[src/rtl/alu_pkg.sv]
// alu_pkg: shared constants and types for the ALU issue stage.
//   - RV32I opcode, funct3 and funct7 encodings used by the OP/OP-IMM decoder
//   - issue_state_t: issue-stage FSM states
//   - alu_op_t: one-hot ALU operation flags, one bit per supported operation
package alu_pkg;

    localparam int XLEN = 32;

    localparam logic [6:0] OPC_OP     = 7'b0110011;
    localparam logic [6:0] OPC_OP_IMM = 7'b0010011;

    localparam logic [2:0] F3_ADD  = 3'b000;
    localparam logic [2:0] F3_SLL  = 3'b001;
    localparam logic [2:0] F3_SLT  = 3'b010;
    localparam logic [2:0] F3_SLTU = 3'b011;
    localparam logic [2:0] F3_XOR  = 3'b100;
    localparam logic [2:0] F3_SRL  = 3'b101;
    localparam logic [2:0] F3_OR   = 3'b110;
    localparam logic [2:0] F3_AND  = 3'b111;

    localparam logic [6:0] F7_BASE = 7'b0000000;
    localparam logic [6:0] F7_ALT  = 7'b0100000;

    typedef enum logic [1:0] {
        IDLE  = 2'd0,
        ISSUE = 2'd1,
        WAIT  = 2'd2,
        WB    = 2'd3
    } issue_state_t;

    typedef struct packed {
        logic is_add;
        logic is_sub;
        logic is_xor;
        logic is_or;
        logic is_and;
        logic is_sll;
        logic is_slt;
        logic is_sltu;
        logic is_srl;
        logic is_sra;
    } alu_op_t;

endpackage

[src/rtl/alu_decoder.sv]
// alu_decoder: combinational RV32I OP / OP-IMM decoder.
//   opcode, funct3, funct7 : instruction fields (instr[6:0], [14:12], [31:25])
//   legal                  : encoding is a supported OP or OP-IMM instruction
//   ops                    : one-hot operation flags, all zero when not legal
//   is_imm                 : operand B comes from the I-type immediate
// Only the fields the decode depends on are ported in, so the rest of the
// instruction word does not dangle inside this block.
module alu_decoder
    import alu_pkg::*;
(
    input  logic [6:0] opcode,
    input  logic [2:0] funct3,
    input  logic [6:0] funct7,
    output logic       legal,
    output alu_op_t    ops,
    output logic       is_imm
);

    // Decode to one-hot flags. Everything defaults to "illegal, no operation"
    // so any encoding not explicitly listed falls out with all flags low.
    always_comb begin
        legal  = 1'b0;
        ops    = '0;
        is_imm = 1'b0;
        case (opcode)
            OPC_OP: begin
                if (funct7 == F7_BASE) begin
                    legal = 1'b1;
                    case (funct3)
                        F3_ADD:  ops.is_add  = 1'b1;
                        F3_SLL:  ops.is_sll  = 1'b1;
                        F3_SLT:  ops.is_slt  = 1'b1;
                        F3_SLTU: ops.is_sltu = 1'b1;
                        F3_XOR:  ops.is_xor  = 1'b1;
                        F3_SRL:  ops.is_srl  = 1'b1;
                        F3_OR:   ops.is_or   = 1'b1;
                        default: ops.is_and  = 1'b1;
                    endcase
                end else if (funct7 == F7_ALT) begin
                    case (funct3)
                        F3_ADD: begin
                            legal      = 1'b1;
                            ops.is_sub = 1'b1;
                        end
                        F3_SRL: begin
                            legal      = 1'b1;
                            ops.is_sra = 1'b1;
                        end
                        default: ;
                    endcase
                end
            end
            OPC_OP_IMM: begin
                is_imm = 1'b1;
                // Only the shifts reuse the funct7 bits; for everything else
                // instr[31:25] is part of the immediate and is ignored here.
                case (funct3)
                    F3_ADD:  begin legal = 1'b1; ops.is_add  = 1'b1; end
                    F3_SLT:  begin legal = 1'b1; ops.is_slt  = 1'b1; end
                    F3_SLTU: begin legal = 1'b1; ops.is_sltu = 1'b1; end
                    F3_XOR:  begin legal = 1'b1; ops.is_xor  = 1'b1; end
                    F3_OR:   begin legal = 1'b1; ops.is_or   = 1'b1; end
                    F3_AND:  begin legal = 1'b1; ops.is_and  = 1'b1; end
                    F3_SLL: begin
                        if (funct7 == F7_BASE) begin
                            legal      = 1'b1;
                            ops.is_sll = 1'b1;
                        end
                    end
                    default: begin
                        if (funct7 == F7_BASE) begin
                            legal      = 1'b1;
                            ops.is_srl = 1'b1;
                        end else if (funct7 == F7_ALT) begin
                            legal      = 1'b1;
                            ops.is_sra = 1'b1;
                        end
                    end
                endcase
            end
            default: ;
        endcase
    end

endmodule

[src/rtl/alu_issue.sv]
// alu_issue: issue stage between fetch and the ALU for RV32I OP / OP-IMM.
//   clk, resetn             : clock, asynchronous active-low reset
//   instr/instr_valid/ready : fetch handshake; ready only while idle
//   flush                   : abandon the in-flight instruction
//   rs1_addr/rs2_addr       : register file read addresses (combinational)
//   rs1_data/rs2_data       : register file read data, sampled on accept
//   alu_rs1/alu_rs2/shamt   : registered ALU operands
//   is_*                    : registered one-hot ALU operation flags
//   alu_valid/alu_ready     : ALU request and result-available handshake
//   alu_out                 : ALU result
//   wb_valid/wb_rd/wb_data  : one-cycle writeback pulse
//   illegal                 : one-cycle pulse for an unsupported encoding
module alu_issue
    import alu_pkg::*;
#(
    parameter int XLEN = 32
) (
    input  logic            clk,
    input  logic            resetn,
    input  logic [31:0]     instr,
    input  logic            instr_valid,
    output logic            instr_ready,
    input  logic            flush,
    output logic [4:0]      rs1_addr,
    output logic [4:0]      rs2_addr,
    input  logic [XLEN-1:0] rs1_data,
    input  logic [XLEN-1:0] rs2_data,
    output logic [XLEN-1:0] alu_rs1,
    output logic [XLEN-1:0] alu_rs2,
    output logic [4:0]      alu_shamt,
    output logic            is_add,
    output logic            is_sub,
    output logic            is_xor,
    output logic            is_or,
    output logic            is_and,
    output logic            is_sll,
    output logic            is_slt,
    output logic            is_sltu,
    output logic            is_srl,
    output logic            is_sra,
    output logic            alu_valid,
    input  logic            alu_ready,
    input  logic [XLEN-1:0] alu_out,
    output logic            wb_valid,
    output logic [4:0]      wb_rd,
    output logic [XLEN-1:0] wb_data,
    output logic            illegal
);

    issue_state_t    state;
    alu_op_t         ops_q;
    alu_op_t         dec_ops;
    logic            dec_legal;
    logic            dec_is_imm;
    logic            accept;
    logic            alu_valid_q;
    logic            wb_valid_q;
    logic [XLEN-1:0] imm_sext;

    alu_decoder u_decoder (
        .opcode (instr[6:0]),
        .funct3 (instr[14:12]),
        .funct7 (instr[31:25]),
        .legal  (dec_legal),
        .ops    (dec_ops),
        .is_imm (dec_is_imm)
    );

    assign rs1_addr = instr[19:15];
    assign rs2_addr = instr[24:20];
    assign imm_sext = {{(XLEN-12){instr[31]}}, instr[31:20]};

    // A flush in IDLE blocks acceptance for that cycle.
    assign accept = instr_valid && instr_ready && !flush;

    // The request and writeback pulses are registered, but flush must kill
    // them in the very cycle it is raised, so they are masked on the way out.
    assign alu_valid = alu_valid_q && !flush;
    assign wb_valid  = wb_valid_q && !flush;

    assign is_add  = ops_q.is_add;
    assign is_sub  = ops_q.is_sub;
    assign is_xor  = ops_q.is_xor;
    assign is_or   = ops_q.is_or;
    assign is_and  = ops_q.is_and;
    assign is_sll  = ops_q.is_sll;
    assign is_slt  = ops_q.is_slt;
    assign is_sltu = ops_q.is_sltu;
    assign is_srl  = ops_q.is_srl;
    assign is_sra  = ops_q.is_sra;

    // Issue FSM with registered outputs. instr_ready is registered too and
    // tracks "next state is IDLE", so it is low in reset and rises on the
    // first clock afterwards. Operand and flag registers are only loaded on
    // accept and otherwise hold; alu_valid is what qualifies them.
    always_ff @(posedge clk or negedge resetn) begin
        if (!resetn) begin
            state       <= IDLE;
            instr_ready <= 1'b0;
            alu_valid_q <= 1'b0;
            wb_valid_q  <= 1'b0;
            illegal     <= 1'b0;
            alu_rs1     <= '0;
            alu_rs2     <= '0;
            alu_shamt   <= '0;
            ops_q       <= '0;
            wb_rd       <= '0;
            wb_data     <= '0;
        end else begin
            alu_valid_q <= 1'b0;
            wb_valid_q  <= 1'b0;
            illegal     <= 1'b0;
            case (state)
                IDLE: begin
                    instr_ready <= 1'b1;
                    if (accept) begin
                        if (dec_legal) begin
                            alu_rs1     <= rs1_data;
                            alu_rs2     <= dec_is_imm ? imm_sext : rs2_data;
                            alu_shamt   <= dec_is_imm ? instr[24:20] : rs2_data[4:0];
                            ops_q       <= dec_ops;
                            wb_rd       <= instr[11:7];
                            alu_valid_q <= 1'b1;
                            instr_ready <= 1'b0;
                            state       <= ISSUE;
                        end else begin
                            ops_q   <= '0;
                            illegal <= 1'b1;
                        end
                    end
                end
                ISSUE: begin
                    instr_ready <= flush;
                    state       <= flush ? IDLE : WAIT;
                end
                WAIT: begin
                    // flush wins over a result arriving in the same cycle
                    if (flush) begin
                        instr_ready <= 1'b1;
                        state       <= IDLE;
                    end else if (alu_ready) begin
                        wb_data    <= alu_out;
                        wb_valid_q <= 1'b1;
                        state      <= WB;
                    end
                end
                WB: begin
                    instr_ready <= 1'b1;
                    state       <= IDLE;
                end
                default: begin
                    instr_ready <= 1'b1;
                    state       <= IDLE;
                end
            endcase
        end
    end

endmodule
[config.mk]
export PLATFORM = asap7
export DESIGN_NAME = alu_issue
export DESIGN_NICKNAME = d
export VERILOG_FILES = /design/src/rtl/alu_pkg.sv /design/src/rtl/alu_decoder.sv /design/src/rtl/alu_issue.sv
export SDC_FILE = /design/constraint.sdc
export NUM_CORES = 1
export LEC_CHECK = 0
export BUFFER_PORTS_ARGS = -buffer_cell BUFx2_ASAP7_75t_R
export CELL_PAD_IN_SITES_DETAIL_PLACEMENT = 1
export CELL_PAD_IN_SITES_GLOBAL_PLACEMENT = 1
export CORE_UTILIZATION = 41
export CORNER = WC
export CTS_CLUSTER_DIAMETER = 15
export DETAILED_ROUTE_END_ITERATION = 6
export GPL_TIMING_DRIVEN = 1
export HOLD_SLACK_MARGIN = 15.0
export PLACE_DENSITY_LB_ADDON = 0.1
export SKIP_LAST_GASP = 1
export SLEW_MARGIN = 10
export SYNTH_ARGS = -nofsm -noshare
export SYNTH_HDL_FRONTEND = slang
export SYNTH_SLANG_ARGS = --single-unit
[constraint.sdc]
# times in ps, capacitances in fF
create_clock -name clk -period 1190 [get_ports clk]
set_clock_uncertainty 5 [all_clocks]
set_input_delay 238 -clock clk [delete_from_list [all_inputs] [get_ports clk]]
set_output_delay 238 -clock clk [all_outputs]
set_load 2 [all_outputs]
[asap7_excerpts/config.mk]
# Some lines of asap7/config.mk
# A value set with ?= is a default, which the design's own settings replace.
export DONT_USE_CELLS          = *x1p*_ASAP7* *xp*_ASAP7*
export DONT_USE_CELLS          += SDF* ICG*
export MIN_ROUTING_LAYER       ?= M2
export MIN_CLK_ROUTING_LAYER   ?= M4
export MAX_ROUTING_LAYER       ?= M7
[asap7_excerpts/tech.lef]
# Some lines of asap7/lef/asap7_tech_1x_201209.lef
LAYER M1
  TYPE ROUTING ;
  DIRECTION VERTICAL ;
  PITCH 0.036 ;
  WIDTH 0.018 ;
END M1
LAYER M2
  TYPE ROUTING ;
  DIRECTION HORIZONTAL ;
  WIDTH 0.018 ;
  PITCH 0.045 0.036 ;
END M2
LAYER M3
  TYPE ROUTING ;
  DIRECTION VERTICAL ;
  PITCH 0.036 ;
  WIDTH 0.018 ;
END M3
LAYER M4
  TYPE ROUTING ;
  DIRECTION HORIZONTAL ;
  PITCH 0.048 ;
  WIDTH 0.024 ;
END M4
LAYER M5
  TYPE ROUTING ;
  DIRECTION VERTICAL ;
  PITCH 0.048 ;
  WIDTH 0.024 ;
END M5
LAYER M6
  TYPE ROUTING ;
  DIRECTION HORIZONTAL ;
  PITCH 0.064 ;
  WIDTH 0.032 ;
END M6
LAYER M7
  TYPE ROUTING ;
  DIRECTION VERTICAL ;
  PITCH 0.064 ;
  WIDTH 0.032 ;
  TYPE ROUTING ;
  DIRECTION VERTICAL ;
END M7
# Some lines of asap7/lef/asap7sc7p5t_28_R_1x_220121a.lef
SITE asap7sc7p5t
  CLASS CORE ;
  SIZE 0.054 BY 0.270 ;
END asap7sc7p5t
[asap7_excerpts/setRC.tcl]
# Some lines of asap7/setRC.tcl
# Resistance in kohm and capacitance in fF, per um of wire. Final timing uses extracted values instead.
set_layer_rc -layer M2 -resistance 4.62311E-02 -capacitance 1.84542E-01
set_layer_rc -layer M3 -resistance 3.63251E-02 -capacitance 1.53955E-01
set_layer_rc -layer M4 -resistance 2.03083E-02 -capacitance 1.89434E-01
set_layer_rc -layer M5 -resistance 1.93005E-02 -capacitance 1.71593E-01
set_layer_rc -layer M6 -resistance 1.18619E-02 -capacitance 1.76146E-01
set_layer_rc -layer M7 -resistance 1.25311E-02 -capacitance 1.47030E-01
set_wire_rc -signal -resistance 3.23151E-02 -capacitance 1.73323E-01
set_wire_rc -clock -resistance 5.13971E-02 -capacitance 1.44549E-01
[asap7_excerpts/cells.lib]
/* An excerpt, not the whole library; the values are those that the flow read. It holds, for a
   selection of cell families, the type with the most instances after synthesis of run 1. Some cells
   of the worst setup path after synthesis of run 1 are included. Delay tables are given for some
   arcs of that path, cut to the rows and columns near its slews and loads. Of an arc's conditions,
   only those that set its delay on the path are kept. All files have the units and conditions of
   the first. Other cells, attributes and tables are omitted. */
/* asap7/lib/NLDM/asap7sc7p5t_AO_RVT_SS_nldm_211120.lib.gz */
library (asap7sc7p5t_AO_RVT_SS_nldm_211120) {
  delay_model : table_lookup;
  capacitive_load_unit (1,ff);
  leakage_power_unit : "1pW";
  time_unit : "1ps";
  voltage_unit : "1V";
  nom_temperature : 100;
  nom_voltage : 0.63;
  operating_conditions (PVT_0P63V_100C) {
    process : 1;
    temperature : 100;
    voltage : 0.63;
  }
  lu_table_template (delay_template_7x7_x1) {
    variable_1 : input_net_transition;
    variable_2 : total_output_net_capacitance;
  }
  cell (AO21x1_ASAP7_75t_R) {
    area : 0.08748;
    leakage_power () {
      value : 1595.57;
    }
    pin (Y) {
      direction : output;
      function : "(A1 * A2) + (B)";
    }
    pin (A1) {
      direction : input;
      capacitance : 0.514506;
      rise_capacitance : 0.514506;
      fall_capacitance : 0.50706;
    }
    pin (A2) {
      direction : input;
      capacitance : 0.528252;
      rise_capacitance : 0.528014;
      fall_capacitance : 0.528252;
    }
    pin (B) {
      direction : input;
      capacitance : 0.529141;
      rise_capacitance : 0.525341;
      fall_capacitance : 0.529141;
    }
  }
  cell (AO32x1_ASAP7_75t_R) {
    area : 0.11664;
    pin (Y) {
      direction : output;
      function : "(A1 * A2 * A3) + (B1 * B2)";
      timing () {
        related_pin : "B2";
        timing_sense : positive_unate;
        timing_type : combinational;
        when : "(A1 * A2 * !A3 * B1)";
        cell_rise (delay_template_7x7_x1) {
          index_1 ("10, 20, 40");
          index_2 ("0.72, 1.44");
          values ( \
            "34.0335, 40.1448", \
            "36.5192, 42.6376", \
            "41.5006, 47.6278" \
          );
        }
      }
    }
    pin (A1) {
      direction : input;
      capacitance : 0.466978;
      rise_capacitance : 0.464106;
      fall_capacitance : 0.466978;
    }
    pin (A2) {
      direction : input;
      capacitance : 0.382854;
      rise_capacitance : 0.382854;
      fall_capacitance : 0.380172;
    }
    pin (A3) {
      direction : input;
      capacitance : 0.431154;
      rise_capacitance : 0.431154;
      fall_capacitance : 0.427334;
    }
    pin (B1) {
      direction : input;
      capacitance : 0.415392;
      rise_capacitance : 0.415392;
      fall_capacitance : 0.415157;
    }
    pin (B2) {
      direction : input;
      capacitance : 0.373094;
      rise_capacitance : 0.373094;
      fall_capacitance : 0.368904;
    }
  }
  cell (AOI21x1_ASAP7_75t_R) {
    area : 0.11664;
    pin (Y) {
      direction : output;
      function : "(!A1 * !B) + (!A2 * !B)";
      timing () {
        related_pin : "A2";
        timing_sense : negative_unate;
        timing_type : combinational;
        cell_rise (delay_template_7x7_x1) {
          index_1 ("20, 40");
          index_2 ("2.88, 5.76, 11.52");
          values ( \
            "32.6812, 50.951, 87.3792", \
            "37.7186, 55.9967, 92.5412" \
          );
        }
      }
    }
    pin (A1) {
      direction : input;
      capacitance : 1.02945;
      rise_capacitance : 1.02081;
      fall_capacitance : 1.02945;
    }
    pin (A2) {
      direction : input;
      capacitance : 0.885352;
      rise_capacitance : 0.885352;
      fall_capacitance : 0.883103;
    }
    pin (B) {
      direction : input;
      capacitance : 1.06635;
      rise_capacitance : 1.06635;
      fall_capacitance : 1.06424;
    }
  }
}
/* asap7/lib/NLDM/asap7sc7p5t_INVBUF_RVT_SS_nldm_220122.lib.gz */
library (asap7sc7p5t_INVBUF_RVT_SS_nldm_211120) {
  lu_table_template (delay_template_7x7_x1) {
    variable_1 : input_net_transition;
    variable_2 : total_output_net_capacitance;
  }
  cell (BUFx2_ASAP7_75t_R) {
    area : 0.0729;
    leakage_power () {
      value : 1885.9;
    }
    pin (Y) {
      direction : output;
      function : "A";
      timing () {
        related_pin : "A";
        timing_sense : positive_unate;
        timing_type : combinational;
        cell_rise (delay_template_7x7_x1) {
          index_1 ("10, 20");
          index_2 ("1.44, 2.88");
          values ( \
            "26.3042, 31.6256", \
            "29.897, 35.1704" \
          );
        }
      }
    }
    pin (A) {
      direction : input;
      capacitance : 0.5065;
      rise_capacitance : 0.5065;
      fall_capacitance : 0.506375;
    }
  }
  cell (BUFx3_ASAP7_75t_R) {
    area : 0.08748;
    pin (Y) {
      direction : output;
      function : "A";
      timing () {
        related_pin : "A";
        timing_sense : positive_unate;
        timing_type : combinational;
        cell_rise (delay_template_7x7_x1) {
          index_1 ("20, 40, 80");
          index_2 ("2.88, 5.76");
          values ( \
            "30.8771, 37.5719", \
            "37.6256, 44.2903", \
            "47.4832, 54.324" \
          );
        }
      }
    }
    pin (A) {
      direction : input;
      capacitance : 0.587707;
      rise_capacitance : 0.587656;
      fall_capacitance : 0.587707;
    }
  }
  cell (INVx1_ASAP7_75t_R) {
    area : 0.04374;
    leakage_power () {
      value : 707.158;
    }
    pin (Y) {
      direction : output;
      function : "!A";
    }
    pin (A) {
      direction : input;
      capacitance : 0.578766;
      rise_capacitance : 0.578766;
      fall_capacitance : 0.578112;
    }
  }
}
/* asap7/lib/NLDM/asap7sc7p5t_SEQ_RVT_SS_nldm_220123.lib */
library (asap7sc7p5t_SEQ_RVT_SS_nldm_220123) {
  cell (DFFASRHQNx1_ASAP7_75t_R) {
    area : 0.37908;
    leakage_power () {
      value : 4004.39;
    }
    pin (QN) {
      direction : output;
      function : "IQN";
    }
    pin (CLK) {
      direction : input;
      capacitance : 0.433982;
      rise_capacitance : 0.433982;
      fall_capacitance : 0.433396;
    }
    pin (D) {
      direction : input;
      capacitance : 0.527811;
      rise_capacitance : 0.527811;
      fall_capacitance : 0.521693;
    }
    pin (RESETN) {
      direction : input;
      capacitance : 0.704025;
      rise_capacitance : 0.704025;
      fall_capacitance : 0.701066;
    }
    pin (SETN) {
      direction : input;
      capacitance : 1.02641;
      rise_capacitance : 1.02641;
      fall_capacitance : 1.0259;
    }
    ff (IQN,IQNN) {
      clear : "!SETN";
      clocked_on : "CLK";
      next_state : "!D";
      preset : "!RESETN";
    }
  }
}
/* asap7/lib/NLDM/asap7sc7p5t_SIMPLE_RVT_SS_nldm_211120.lib.gz */
library (asap7sc7p5t_SIMPLE_RVT_SS_nldm_211120) {
  lu_table_template (delay_template_7x7_x1) {
    variable_1 : input_net_transition;
    variable_2 : total_output_net_capacitance;
  }
  cell (AND2x2_ASAP7_75t_R) {
    area : 0.08748;
    leakage_power () {
      value : 2258.46;
    }
    pin (Y) {
      direction : output;
      function : "(A * B)";
    }
    pin (A) {
      direction : input;
      capacitance : 0.447496;
      rise_capacitance : 0.447496;
      fall_capacitance : 0.437154;
    }
    pin (B) {
      direction : input;
      capacitance : 0.490388;
      rise_capacitance : 0.489888;
      fall_capacitance : 0.490388;
    }
  }
  cell (OR3x1_ASAP7_75t_R) {
    area : 0.08748;
    pin (Y) {
      direction : output;
      function : "(A) + (B) + (C)";
      timing () {
        related_pin : "C";
        timing_sense : positive_unate;
        timing_type : combinational;
        cell_fall (delay_template_7x7_x1) {
          index_1 ("20, 40, 80");
          index_2 ("0.72, 1.44, 2.88, 5.76");
          values ( \
            "46.2898, 51.8108, 60.8392, 76.32", \
            "49.9615, 55.4759, 64.4735, 79.9924", \
            "55.8616, 61.5917, 70.8082, 86.4769" \
          );
        }
      }
    }
    pin (A) {
      direction : input;
      capacitance : 0.549179;
      rise_capacitance : 0.549179;
      fall_capacitance : 0.548439;
    }
    pin (B) {
      direction : input;
      capacitance : 0.510903;
      rise_capacitance : 0.504309;
      fall_capacitance : 0.510903;
    }
    pin (C) {
      direction : input;
      capacitance : 0.511424;
      rise_capacitance : 0.50249;
      fall_capacitance : 0.511424;
    }
  }
  cell (OR4x1_ASAP7_75t_R) {
    area : 0.10206;
    pin (Y) {
      direction : output;
      function : "(A) + (B) + (C) + (D)";
      timing () {
        related_pin : "D";
        timing_sense : positive_unate;
        timing_type : combinational;
        cell_fall (delay_template_7x7_x1) {
          index_1 ("5, 10, 20, 40");
          index_2 ("0.72, 1.44, 2.88");
          values ( \
            "56.8821, 63.1783, 73.3117", \
            "57.9101, 64.2198, 74.318", \
            "59.705, 66.0229, 76.118", \
            "62.8918, 69.2171, 79.3043" \
          );
        }
      }
    }
    pin (A) {
      direction : input;
      capacitance : 0.553988;
      rise_capacitance : 0.553988;
      fall_capacitance : 0.55117;
    }
    pin (B) {
      direction : input;
      capacitance : 0.50988;
      rise_capacitance : 0.503481;
      fall_capacitance : 0.50988;
    }
    pin (C) {
      direction : input;
      capacitance : 0.505853;
      rise_capacitance : 0.497947;
      fall_capacitance : 0.505853;
    }
    pin (D) {
      direction : input;
      capacitance : 0.524946;
      rise_capacitance : 0.515291;
      fall_capacitance : 0.524946;
    }
  }
}
The excerpt's cells in the synthesized netlist of run 1
- cells by type (library cell ; number ; area of all instances (um^2)):
    INVx1 ; 123 ; 5.380
    DFFASRHQNx1 ; 117 ; 44.352
    AO21x1 ; 65 ; 5.686
    BUFx2 ; 53 ; 3.864
    AND2x2 ; 38 ; 3.324
    OR3x1 ; 11 ; 0.962
    OR4x1 ; 8 ; 0.816
    AO32x1 ; 7 ; 0.816
    AOI21x1 ; 6 ; 0.700
    BUFx3 ; 2 ; 0.175
    types not in the excerpt (17) ; 147 ; 15.936
    total ; 577 ; 82.012

Cell delays on the worst setup path before layout of run 1
No wires, ideal clock.
- path type: input-to-reg
- input arrival: 238.0 ps
- arc by arc (library cell ; timing arc ; edges ; slew at the input (ps) ; output load (fF) ; arc delay (ps) ; output arrival (ps)):
    OR4x1 ; D to Y ; fall to fall ; 0.0 ; 2.28 ; 68.1 ; 306.1
    OR4x1 ; D to Y ; fall to fall ; 38.4 ; 1.04 ; 65.4 ; 371.5
    OR3x1 ; C to Y ; fall to fall ; 25.8 ; 2.67 ; 60.6 ; 432.0
    AOI21x1 ; A2 to Y ; fall to rise ; 38.6 ; 4.08 ; 45.0 ; 477.0
    BUFx3 ; A to Y ; rise to rise ; 71.7 ; 4.35 ; 48.9 ; 525.9
    AO32x1 ; B2 to Y ; rise to rise ; 28.7 ; 0.51 ; 36.9 ; 562.8
    BUFx2 ; A to Y ; rise to rise ; 18.9 ; 0.53 ; 26.1 ; 588.9
- data arrival time: 588.9 ps
- data required time: 1151.7 ps
- setup slack: 562.8 ps

==> reports/results.tsv, run 1 <==
stage	metric	value	unit
run_status	status	finished clean	
clocking	clk_latency	120	ps
worst_setup_path	crit_type	in -> reg	
timing	fin_setup_tns	0	ps
min_path	hold_class	reg -> reg	
die	row_count	52	
global_route	grt_pass1_vias	6445	
die	start_util	41.4	%
synth	synthDistinctLibCells	27	
synth	yosysSeqAreaShare	54.1	%
route	via_per_inst	6.23	
global_route	grt_busiest_layer	M2	
global_route	grt_first_pass_wirelength	3.26	mm
worst_setup_path	end_kind	flip-flop	
cells_and_area	layout.nets	1048	
run	drv_cap	0	
clocking	hold_buffers	0	
cells_and_area	num_antenna_cells	0	
synth	netlist_area	82.0	sq um
synth	syn_inst	577	
synth	synthArstFlopShare	100	%
cells_and_area	n_fill_cell	1499	
route	ant_nets	0	
clocking	clockBufferDepth	2	
timing	max_slew_margin	13.2	%
clocking	clk_pin_slew	22	ps
die	die_x	16.1	um
synth	synth.most_common_cell	INVx1	
global_route	m3_usage	19.6	%
route	drc_errors	0	
timing	period_share	55.1	%
synth	ys_warn_count	1	
clocking	postCtsSetupBuffers	0	
synth	yosys_register_bits	117	
clocking	cts-root-buf	BUFx4	
power	ir_drop	0.841	mV
timing	fmax	1530	MHz
worst_setup_path	start_kind	primary input	
timing	setup_viol	0	
synth	synth_ff_type	DFFASRHQNx1	
power	p_per_area	1850	mW/mm^2
route	wl	2.10	mm
cells_and_area	syn_to_final_growth	34.6	%
worst_setup_path	worstPathRequired	1262	ps
synth	yosysTopAreaCell	DFFASRHQNx1	
cells_and_area	postLayoutCellArea	110	sq um
global_route	grt_use_total	9.82	%
placed_design	place_congestion	0.569	
clocking	cts.sinks	117	
timing	fin_crit	655	ps
timing	final_max_slew_viol_count	0	
clocking	cts_tree	built	
global_route	grt_max_degree	72	
die	die-area	261	sq um
synth	synthTopCellsByArea	DFFASRHQNx1 54%, AO21x1 6.9%, INVx1 6.6%, OA22x2 5.0%, BUFx2 4.7%	
synth	synth.top_cell.area_share	54.1	%
placed_design	placement.io_buffers	252	
synth	synth_common_cells	123 x INVx1, 117 x DFFASRHQNx1, 65 x AO21x1	
worst_setup_path	path_max_fanout	71	
synth	avgSynthCellArea	0.142	sq um
route	dr_total_vias	6424	
clocking	cts_made_buffers	17	
global_route	globalRouteOverflowTotal	0	
global_route	use_m2	20.1	%
cells_and_area	layout-drive-gt1-share	40.3	%
route	wl_per_cell	2.04	um
clocking	htree_num_levels	4	
placed_design	dp_hpwl	1.62	mm
timing	tightest_slew	278	ps
die	io_pins	263	
power	p_leak	1220	nW
global_route	use_m4	4.20	%
timing	rsz0062_at_grt	false	
die	core-area	198	sq um
worst_setup_path	critPathArrivalTime	727	ps
route	drt_pass1_iterations	4	
route	drt-initial-drc-count	181	
placed_design	placed_cell_area	105	sq um
die	die_h	16.1	um
clocking	cts_resized	0	
timing	finalHoldViolCount	0	
==> metrics by stage <==
stage | hold WS [ps] | util, % | power [mW] | instances | setup WS [ps]
finish | 77.0 | 55.8 | 0.204 | 1031 | 535
global route | 80.2 | 55.8 | 0.211 | 1031 | 525
CTS | 77.4 | 55.8 | 0.206 | 1031 | 546
detailed placement | 77.4 | 53.0 | 0.100 | 1000 | 426
global placement | 77.3 | 53.0 | 0.100 | 1000 | 436
floorplan | 74.0 | - | 0.0869 | 693 | 563
==> metal layers <==
| metal | up-vias | wire length [um] |
|---|---|---|
| M1 | 2385 | - |
| M6 | 0 | 0 |
| M3 | 451 | 999 |
| M5 | 4 | 145 |
| M4 | 164 | 233 |
| M2 | 3420 | 721 |
| M7 | - | 0 |
==> state kept, by name, indices dropped and copies added, names as in the netlist <==
signal / flops
is_slt: 1
is_add: 1
alu_rs1: 32
is_sra: 1
is_or: 1
is_sltu: 1
wb_valid_q: 1
is_xor: 1
illegal: 1
is_sub: 1
wb_rd: 5
state: 2
alu_rs2: 32
is_srl: 1
wb_data: 32
is_sll: 1
instr_ready: 1
is_and: 1
alu_valid_q: 1
==> power breakdown <==
group,total [mW],switching (mW),internal (mW),leakage (nW)
Clock,0.106,0.0364,0.0690,108
Sequential,0.0690,0.00144,0.0673,262
Combinational,0.0300,0.0151,0.0140,854
==> critical path, cell delays in order <==
cell and delay (ps):
BUFx2 25, OR4x1 77, OR4x1 68, OR3x1 62
AOI21x1 22, BUFx3 138, OA22x2 77
==> path summary, 6_finish.rpt <==
| kind | from | to | slack, ps | cells past startpoint |
|---|---|---|---|---|
| worst max-delay path | instr[29] | alu_rs2[30] | 535 | 7 |
| max in group asynchronous | resetn | alu_rs1[2] | 791 | 2 |
| min in group asynchronous | resetn | wb_data[4] | 138 | 1 |
| worst min-delay path | is_sra | is_sra | 77 | 1 |
| worst min register to register | is_sra | is_sra | 77 | 1 |
| worst max register to register | state[1] | wb_rd[1] | 562 | 6 |
==> layout by cell type (no fill, tap or decap), drive strengths merged, types with 8 or more instances in the layout <==
cell type  instances
OR3               11
NOR2              35
BUF              285
DFFASRHQN        117
INV              127
AO21              65
OR2               10
AND2              38
OR4                8
OA22              28
OAI21              9
TIEHI            117
AND3              36
==> layout make-up <==
| cell class | count | area [sq um] | area share [%] |
|---|---|---|---|
| clock inverters | 4 | 0.350 | 0.317 |
| repair buffers | 258 | 18.9 | 17.1 |
| well taps | 104 | 3.03 | 2.75 |
| multi-input cells | 281 | 28.2 | 25.5 |
| tie cells | 117 | 5.12 | 4.64 |
| flip-flops and latches | 117 | 44.4 | 40.2 |
| inverters | 123 | 5.38 | 4.87 |
| clock buffers | 27 | 5.06 | 4.58 |
==> cells by family after synthesis <==
kind of cell           synth area share [%]
other                                0.0533
XOR/XNOR                              0.391
AO/OA/AOI/OAI                          17.3
buffers and inverters                  11.5
flip-flops                             54.1
AND/OR/NAND/NOR                        16.7
Note: power is estimated with default switching activity, not from simulation.
==> inputs of run 2 (changes only) <==
--- a/config.mk
+++ b/config.mk
@@ -5,10 +5,11 @@
 export SDC_FILE = /design/constraint.sdc
 export NUM_CORES = 1
 export LEC_CHECK = 0
+export ABC_AREA = 1
 export BUFFER_PORTS_ARGS = -buffer_cell BUFx2_ASAP7_75t_R
 export CELL_PAD_IN_SITES_DETAIL_PLACEMENT = 1
 export CELL_PAD_IN_SITES_GLOBAL_PLACEMENT = 1
-export CORE_UTILIZATION = 41
+export CORE_UTILIZATION = 39
 export CORNER = WC
 export CTS_CLUSTER_DIAMETER = 15
 export DETAILED_ROUTE_END_ITERATION = 6
==> constraint.sdc (replaced) <==
# times in ps, capacitances in fF
create_clock -name clk -period 670 [get_ports clk]
set_clock_uncertainty 5 [all_clocks]
set_input_delay 134 -clock clk [delete_from_list [all_inputs] [get_ports clk]]
set_output_delay 134 -clock clk [all_outputs]
set_load 2 [all_outputs]
==> run 2 against run 1 <==
Net effect:
- total power grew to 2.5 times the previous value
- synthesized cell count grew 21%
- clock power grew 69%
==> reports/results.tsv, run 2 <==
stage	metric	value	unit
global_route	grt_max_degree	72	
placed_design	placement.io_buffers	252	
worst_setup_path	path_max_fanout	23	
global_route	grt_pass1_vias	6980	
cells_and_area	multi_input_area	38.5	sq um
die	core-area	232	sq um
cells_and_area	num_antenna_cells	0	
timing	fmax	1990	MHz
cells_and_area	mostFrequentLayoutCells	257 x BUFx2, 160 x NAND2x1, 126 x INVx1	
synth	syn_inst	701	
synth	yosysSeqAreaShare	47.9	%
timing	tightest_slew	214	ps
cells_and_area	layout.nets	1183	
power	fin_total_pwr	0.517	mW
cells_and_area	seq_area	44.4	sq um
die	row_count	56	
run	drv_cap	0	
synth	synth.top_cell.area_share	47.9	%
timing	fin_crit	503	ps
timing	fin_setup_tns	0	ps
synth	synthDistinctLibCells	22	
global_route	grt_first_pass_wirelength	3.45	mm
route	via_per_inst	5.96	
clocking	hold_buffers	0	
route	drc_errors	0	
min_path	hold_class	in -> async	
clocking	cts_tree	built	
route	wl	2.21	mm
worst_setup_path	worstPathRequired	752	ps
die	die-area	303	sq um
cells_and_area	reg_top3	alu_rs1 x32, alu_rs2 x32, wb_data x32	
clocking	cts.sinks	117	
synth	yosys_register_bits	117	
worst_setup_path	end_kind	flip-flop	
synth	ys_warn_count	1	
worst_setup_path	start_kind	flip-flop	
worst_setup_path	critPathArrivalTime	585	ps
global_route	globalRouteOverflowTotal	0	
clocking	clk_pin_slew	23	ps
synth	synth.most_common_cell	NAND2x1	
cells_and_area	utilization	52.7	%
cells_and_area	postLayoutCellArea	122	sq um
run_status	status	finished clean	
route	drt-initial-drc-count	138	
timing	rsz0062_at_grt	false	
synth	synth_common_cells	160 x NAND2x1, 126 x INVx1, 117 x DFFASRHQNx1	
power	p_per_area	4230	mW/mm^2
placed_design	place_congestion	0.548	
route	ant_nets	0	
route	dr_total_vias	7004	
power	p_leak	1250	nW
placed_design	dp_hpwl	1.67	mm
die	start_util	39.9	%
cells_and_area	final_common_cell	BUFx2	
timing	max_slew_margin	33.1	%
synth	yosysTopAreaCell	DFFASRHQNx1	
clocking	cts_made_buffers	17	
timing	period_share	75.1	%
clocking	cts_resized	0	
placed_design	placed_cell_area	117	sq um
synth	netlist_area	92.6	sq um
timing	holdWs	30.1	ps
synth	avgSynthCellArea	0.132	sq um
synth	synth_ff_type	DFFASRHQNx1	
clocking	postCtsSetupBuffers	0	
cells_and_area	layout-drive-gt1-share	30.1	%
route	wl_per_cell	1.88	um
timing	finalHoldViolCount	0	
clocking	cts-root-buf	BUFx4	
die	io_pins	263	
synth	synthTopCellsByArea	DFFASRHQNx1 48%, NAND2x1 15%, OAI21x1 10%, AO21x1 6.5%, INVx1 5.9%	
clocking	clockBufferDepth	2	
worst_setup_path	crit_type	reg -> reg	
cells_and_area	n_fill_cell	1767	
timing	setup_viol	0	
die	die_x	17.4	um
global_route	grt_use_total	8.94	%
power	ir_drop	2.02	mV
cells_and_area	syn_to_final_growth	32.0	%
timing	final_max_slew_viol_count	0	
clocking	clk_latency	121	ps
synth	synthArstFlopShare	100	%
route	drt_pass1_iterations	2	
die	die_h	17.4	um
clocking	htree_num_levels	4	
[run 2: changes by cell type after synthesis, sizes merged, moves of 6 or more]
cell / delta
NAND2: +157
OAI21: +72
AND3: -33
OA22: -28
AND2: -23
NOR2: +20
OR2: -10
AO32: -7
OR3: -7
OR4: -7
INV: +6
[run 2: where the power goes]
group | switching (mW) | total, mW | internal (mW)
Combinational | 0.0875 | 0.162 | 0.0733
Sequential | 0.0186 | 0.177 | 0.158
Clock | 0.0752 | 0.179 | 0.104
[run 2: cell families after synthesis]
logic type             share of synthesized area [%]
and+or+nand+nor                                 24.1
DFF                                             47.9
other                                         0.0472
AOI/OAI and AO/OA                               17.6
buffers and inverters                           10.5
[run 2: area by class of cell]
class / instances / area share [%]
tie cells: 117 / 4.18
flip-flops and latches: 117 / 36.3
clock buffers: 20 / 3.23
well taps: 112 / 2.67
inverters: 129 / 4.69
multi-input cells: 402 / 31.5
clock inverters: 12 / 1.25
repair buffers: 266 / 16.2
[run 2: worst max-delay path: stages (launching register included)]
cell	delay, ps
DFFASRHQNx1	111
NAND2x1	50
NOR2x2	54
INVx5	46
BUFx2	121
AO22x1	72
[run 2: path summary, 6_finish.rpt]
| check | start | to | slack [ps] | depth (start not counted) |
|---|---|---|---|---|
| max | state[1] | is_xor | 167 | 5 |
| min | resetn | alu_rs1[12] | 30 | 1 |
| max reg2reg | state[1] | is_xor | 167 | 5 |
| min reg2reg | is_sra | is_sra | 77 | 1 |
| max in group asynchronous | resetn | alu_rs2[29] | 442 | 2 |
| min in group clk | rs1_data[27] | alu_rs1[27] | 35 | 3 |
[run 2: per-stage QoR]
step                instances  worst slack [ps]
finish                   1175               167
global route             1175               152
CTS                      1175               165
detailed placement       1143              94.1
global placement         1143               101
floorplan                 817               167
[run 2: per-layer routing]
layer | vias up | routed length [um] | global-route usage (%)
M3 | 408 | 1000 | 17.0
M4 | 148 | 248 | 3.89
M7 | - | 0 | 0
M6 | 0 | 0 | 0
M1 | 2688 | - | -
M5 | 2 | 131 | 3.65
M2 | 3758 | 830 | 19.6
==> inputs of run 3 (changes only) <==
==> constraint.sdc (replaced) <==
# times in ps, capacitances in fF
create_clock -name clk -period 490 [get_ports clk]
set_clock_uncertainty 5 [all_clocks]
set_input_delay 98 -clock clk [delete_from_list [all_inputs] [get_ports clk]]
set_output_delay 98 -clock clk [all_outputs]
set_load 2 [all_outputs]
==> run 3 against run 2 <==
Net effect:
- core utilization grew 3.3 points
- critical path depth is the same
- combinational power grew 46%
- final area grew 6.2%
- total power grew 40%
==> reports/results.tsv, run 3 (synthesized netlist as in run 2, its figures left out) <==
stage	metric	value	unit
timing	finalHoldViolCount	0	
route	dr_total_vias	7462	
route	ant_nets	0	
clocking	cts_tree	built	
cells_and_area	n_fill_cell	1864	
die	core-area	232	sq um
worst_setup_path	r2r_cells	5	
clocking	cts_made_buffers	17	
global_route	grt_max_degree	46	
timing	fmax	2400	MHz
route	drc_errors	0	
placed_design	dp_hpwl	1.77	mm
run_status	status	finished clean	
route	via_per_inst	5.87	
die	die_x	17.4	um
cells_and_area	postLayoutCellArea	130	sq um
die	die-area	303	sq um
cells_and_area	num_antenna_cells	0	
route	wl_per_cell	1.87	um
global_route	grt_use_total	9.73	%
power	p_per_area	5590	mW/mm^2
route	drt-initial-drc-count	116	
min_path	whs_path_depth	4	
run	drv_cap	0	
die	row_count	56	
clocking	htree_num_levels	4	
power	ir_drop	2.52	mV
min_path	hold_class	in -> reg	
die	io_pins	263	
route	drt_pass1_iterations	4	
cells_and_area	syn_to_final_growth	40.2	%
global_route	grt_pass1_vias	7662	
clocking	postCtsSetupBuffers	0	
cells_and_area	reg_top3	alu_rs1 x32, alu_rs2 x32, wb_data x32	
die	die_h	17.4	um
timing	fin_setup_tns	0	ps
cells_and_area	mostFrequentLayoutCells	343 x BUFx2, 160 x NAND2x1, 126 x INVx1	
worst_setup_path	critPathArrivalTime	499	ps
timing	max_slew_margin	50.5	%
global_route	globalRouteOverflowTotal	0	
cells_and_area	final_common_cell	BUFx2	
worst_setup_path	crit_type	reg -> reg	
clocking	clk_latency	121	ps
timing	tightest_slew	158	ps
timing	final_max_slew_viol_count	0	
die	start_util	39.9	%
placed_design	place_congestion	0.552	
clocking	cts-root-buf	BUFx4	
cells_and_area	layout.nets	1280	
clocking	hold_buffers	71	
cells_and_area	layout-drive-gt1-share	35.9	%
power	p_leak	1400	nW
timing	period_share	85.0	%
global_route	grt_first_pass_wirelength	3.78	mm
placed_design	placed_cell_area	119	sq um
timing	setup_viol	0	
route	wl	2.38	mm
clocking	clockBufferDepth	2	
worst_setup_path	start_kind	flip-flop	
worst_setup_path	worstPathRequired	572	ps
clocking	clk_pin_slew	22	ps
timing	fin_crit	417	ps
placed_design	placement.io_buffers	252	
clocking	cts.sinks	117	
worst_setup_path	path_max_fanout	14	
timing	rsz0062_at_grt	false	
worst_setup_path	end_kind	flip-flop	
[run 3: cell types whose count changed in the layout (fill, tap and decap cells not counted), moves of 3 or more]
cell / previous run / this run
BUFx2: 257 / 343
INVx5: 5 / 2
BUFx5: 6 / 3
BUFx3: 1 / 6
BUFx6f: 2 / 14
[run 3: metal layers]
layer  GRT usage [%]  routed length [um]
M3              19.7                1140
M2              20.6                 878
M4              3.72                 226
M7                 0                   0
M5              3.73                 130
M6                 0                   0
[run 3: metrics by stage]
step / instances / hold slack [ps] / total power [mW] / worst slack, ps / util (%)
finish: 1272 / 25.1 / 0.726 / 73.4 / 56.0
global route: 1272 / 19.5 / 0.754 / 62.5 / 56.0
CTS: 1272 / 21.7 / 0.730 / 75.3 / 56.0
detailed placement: 1169 / 78.9 / 0.473 / -7.19 / 51.5
global placement: 1169 / 78.7 / 0.470 / -2.79 / 51.5
floorplan: 817 / 64.8 / 0.392 / 23.1 / -
[run 3: worst paths after layout]
path	slack (ps)	from	endpoint
setup / recovery	73	state[0]	wb_data[17]
hold / removal	25	rs1_data[30]	alu_rs1[30]
setup reg to reg	73	state[0]	wb_data[17]
hold reg to reg	79	is_srl	is_srl
max in group asynchronous	389	resetn	alu_rs2[0]
min in group asynchronous	26	resetn	alu_rs1[13]
[run 3: power by group]
part | leakage [nW] | internal [mW] | switching [mW]
Sequential | 234 | 0.216 | 0.0262
Combinational | 1060 | 0.110 | 0.125
Clock | 102 | 0.151 | 0.0970
Total | 1400 | 0.476 | 0.248
[run 3: critical path: stages (launching register included)]
cell and delay (ps):
DFFASRHQNx1 103, INVx1 28, OR3x1 59, NOR2x1 82
BUFx6f 66, AO21x1 35
[run 3: cell type report]
| class | instances | area (sq um) | share of cell area (%) |
|---|---|---|---|
| Sequential cell | 117 | 44.4 | 34.2 |
| Multi-Input combinational cell | 402 | 38.5 | 29.7 |
| Timing Repair Buffer | 363 | 27.7 | 21.3 |
| Inverter | 129 | 5.73 | 4.41 |
| Tie cell | 117 | 5.12 | 3.94 |
| Clock buffer | 24 | 4.40 | 3.39 |
| Tap cell | 112 | 3.27 | 2.51 |
| Clock inverter | 8 | 0.758 | 0.584 |
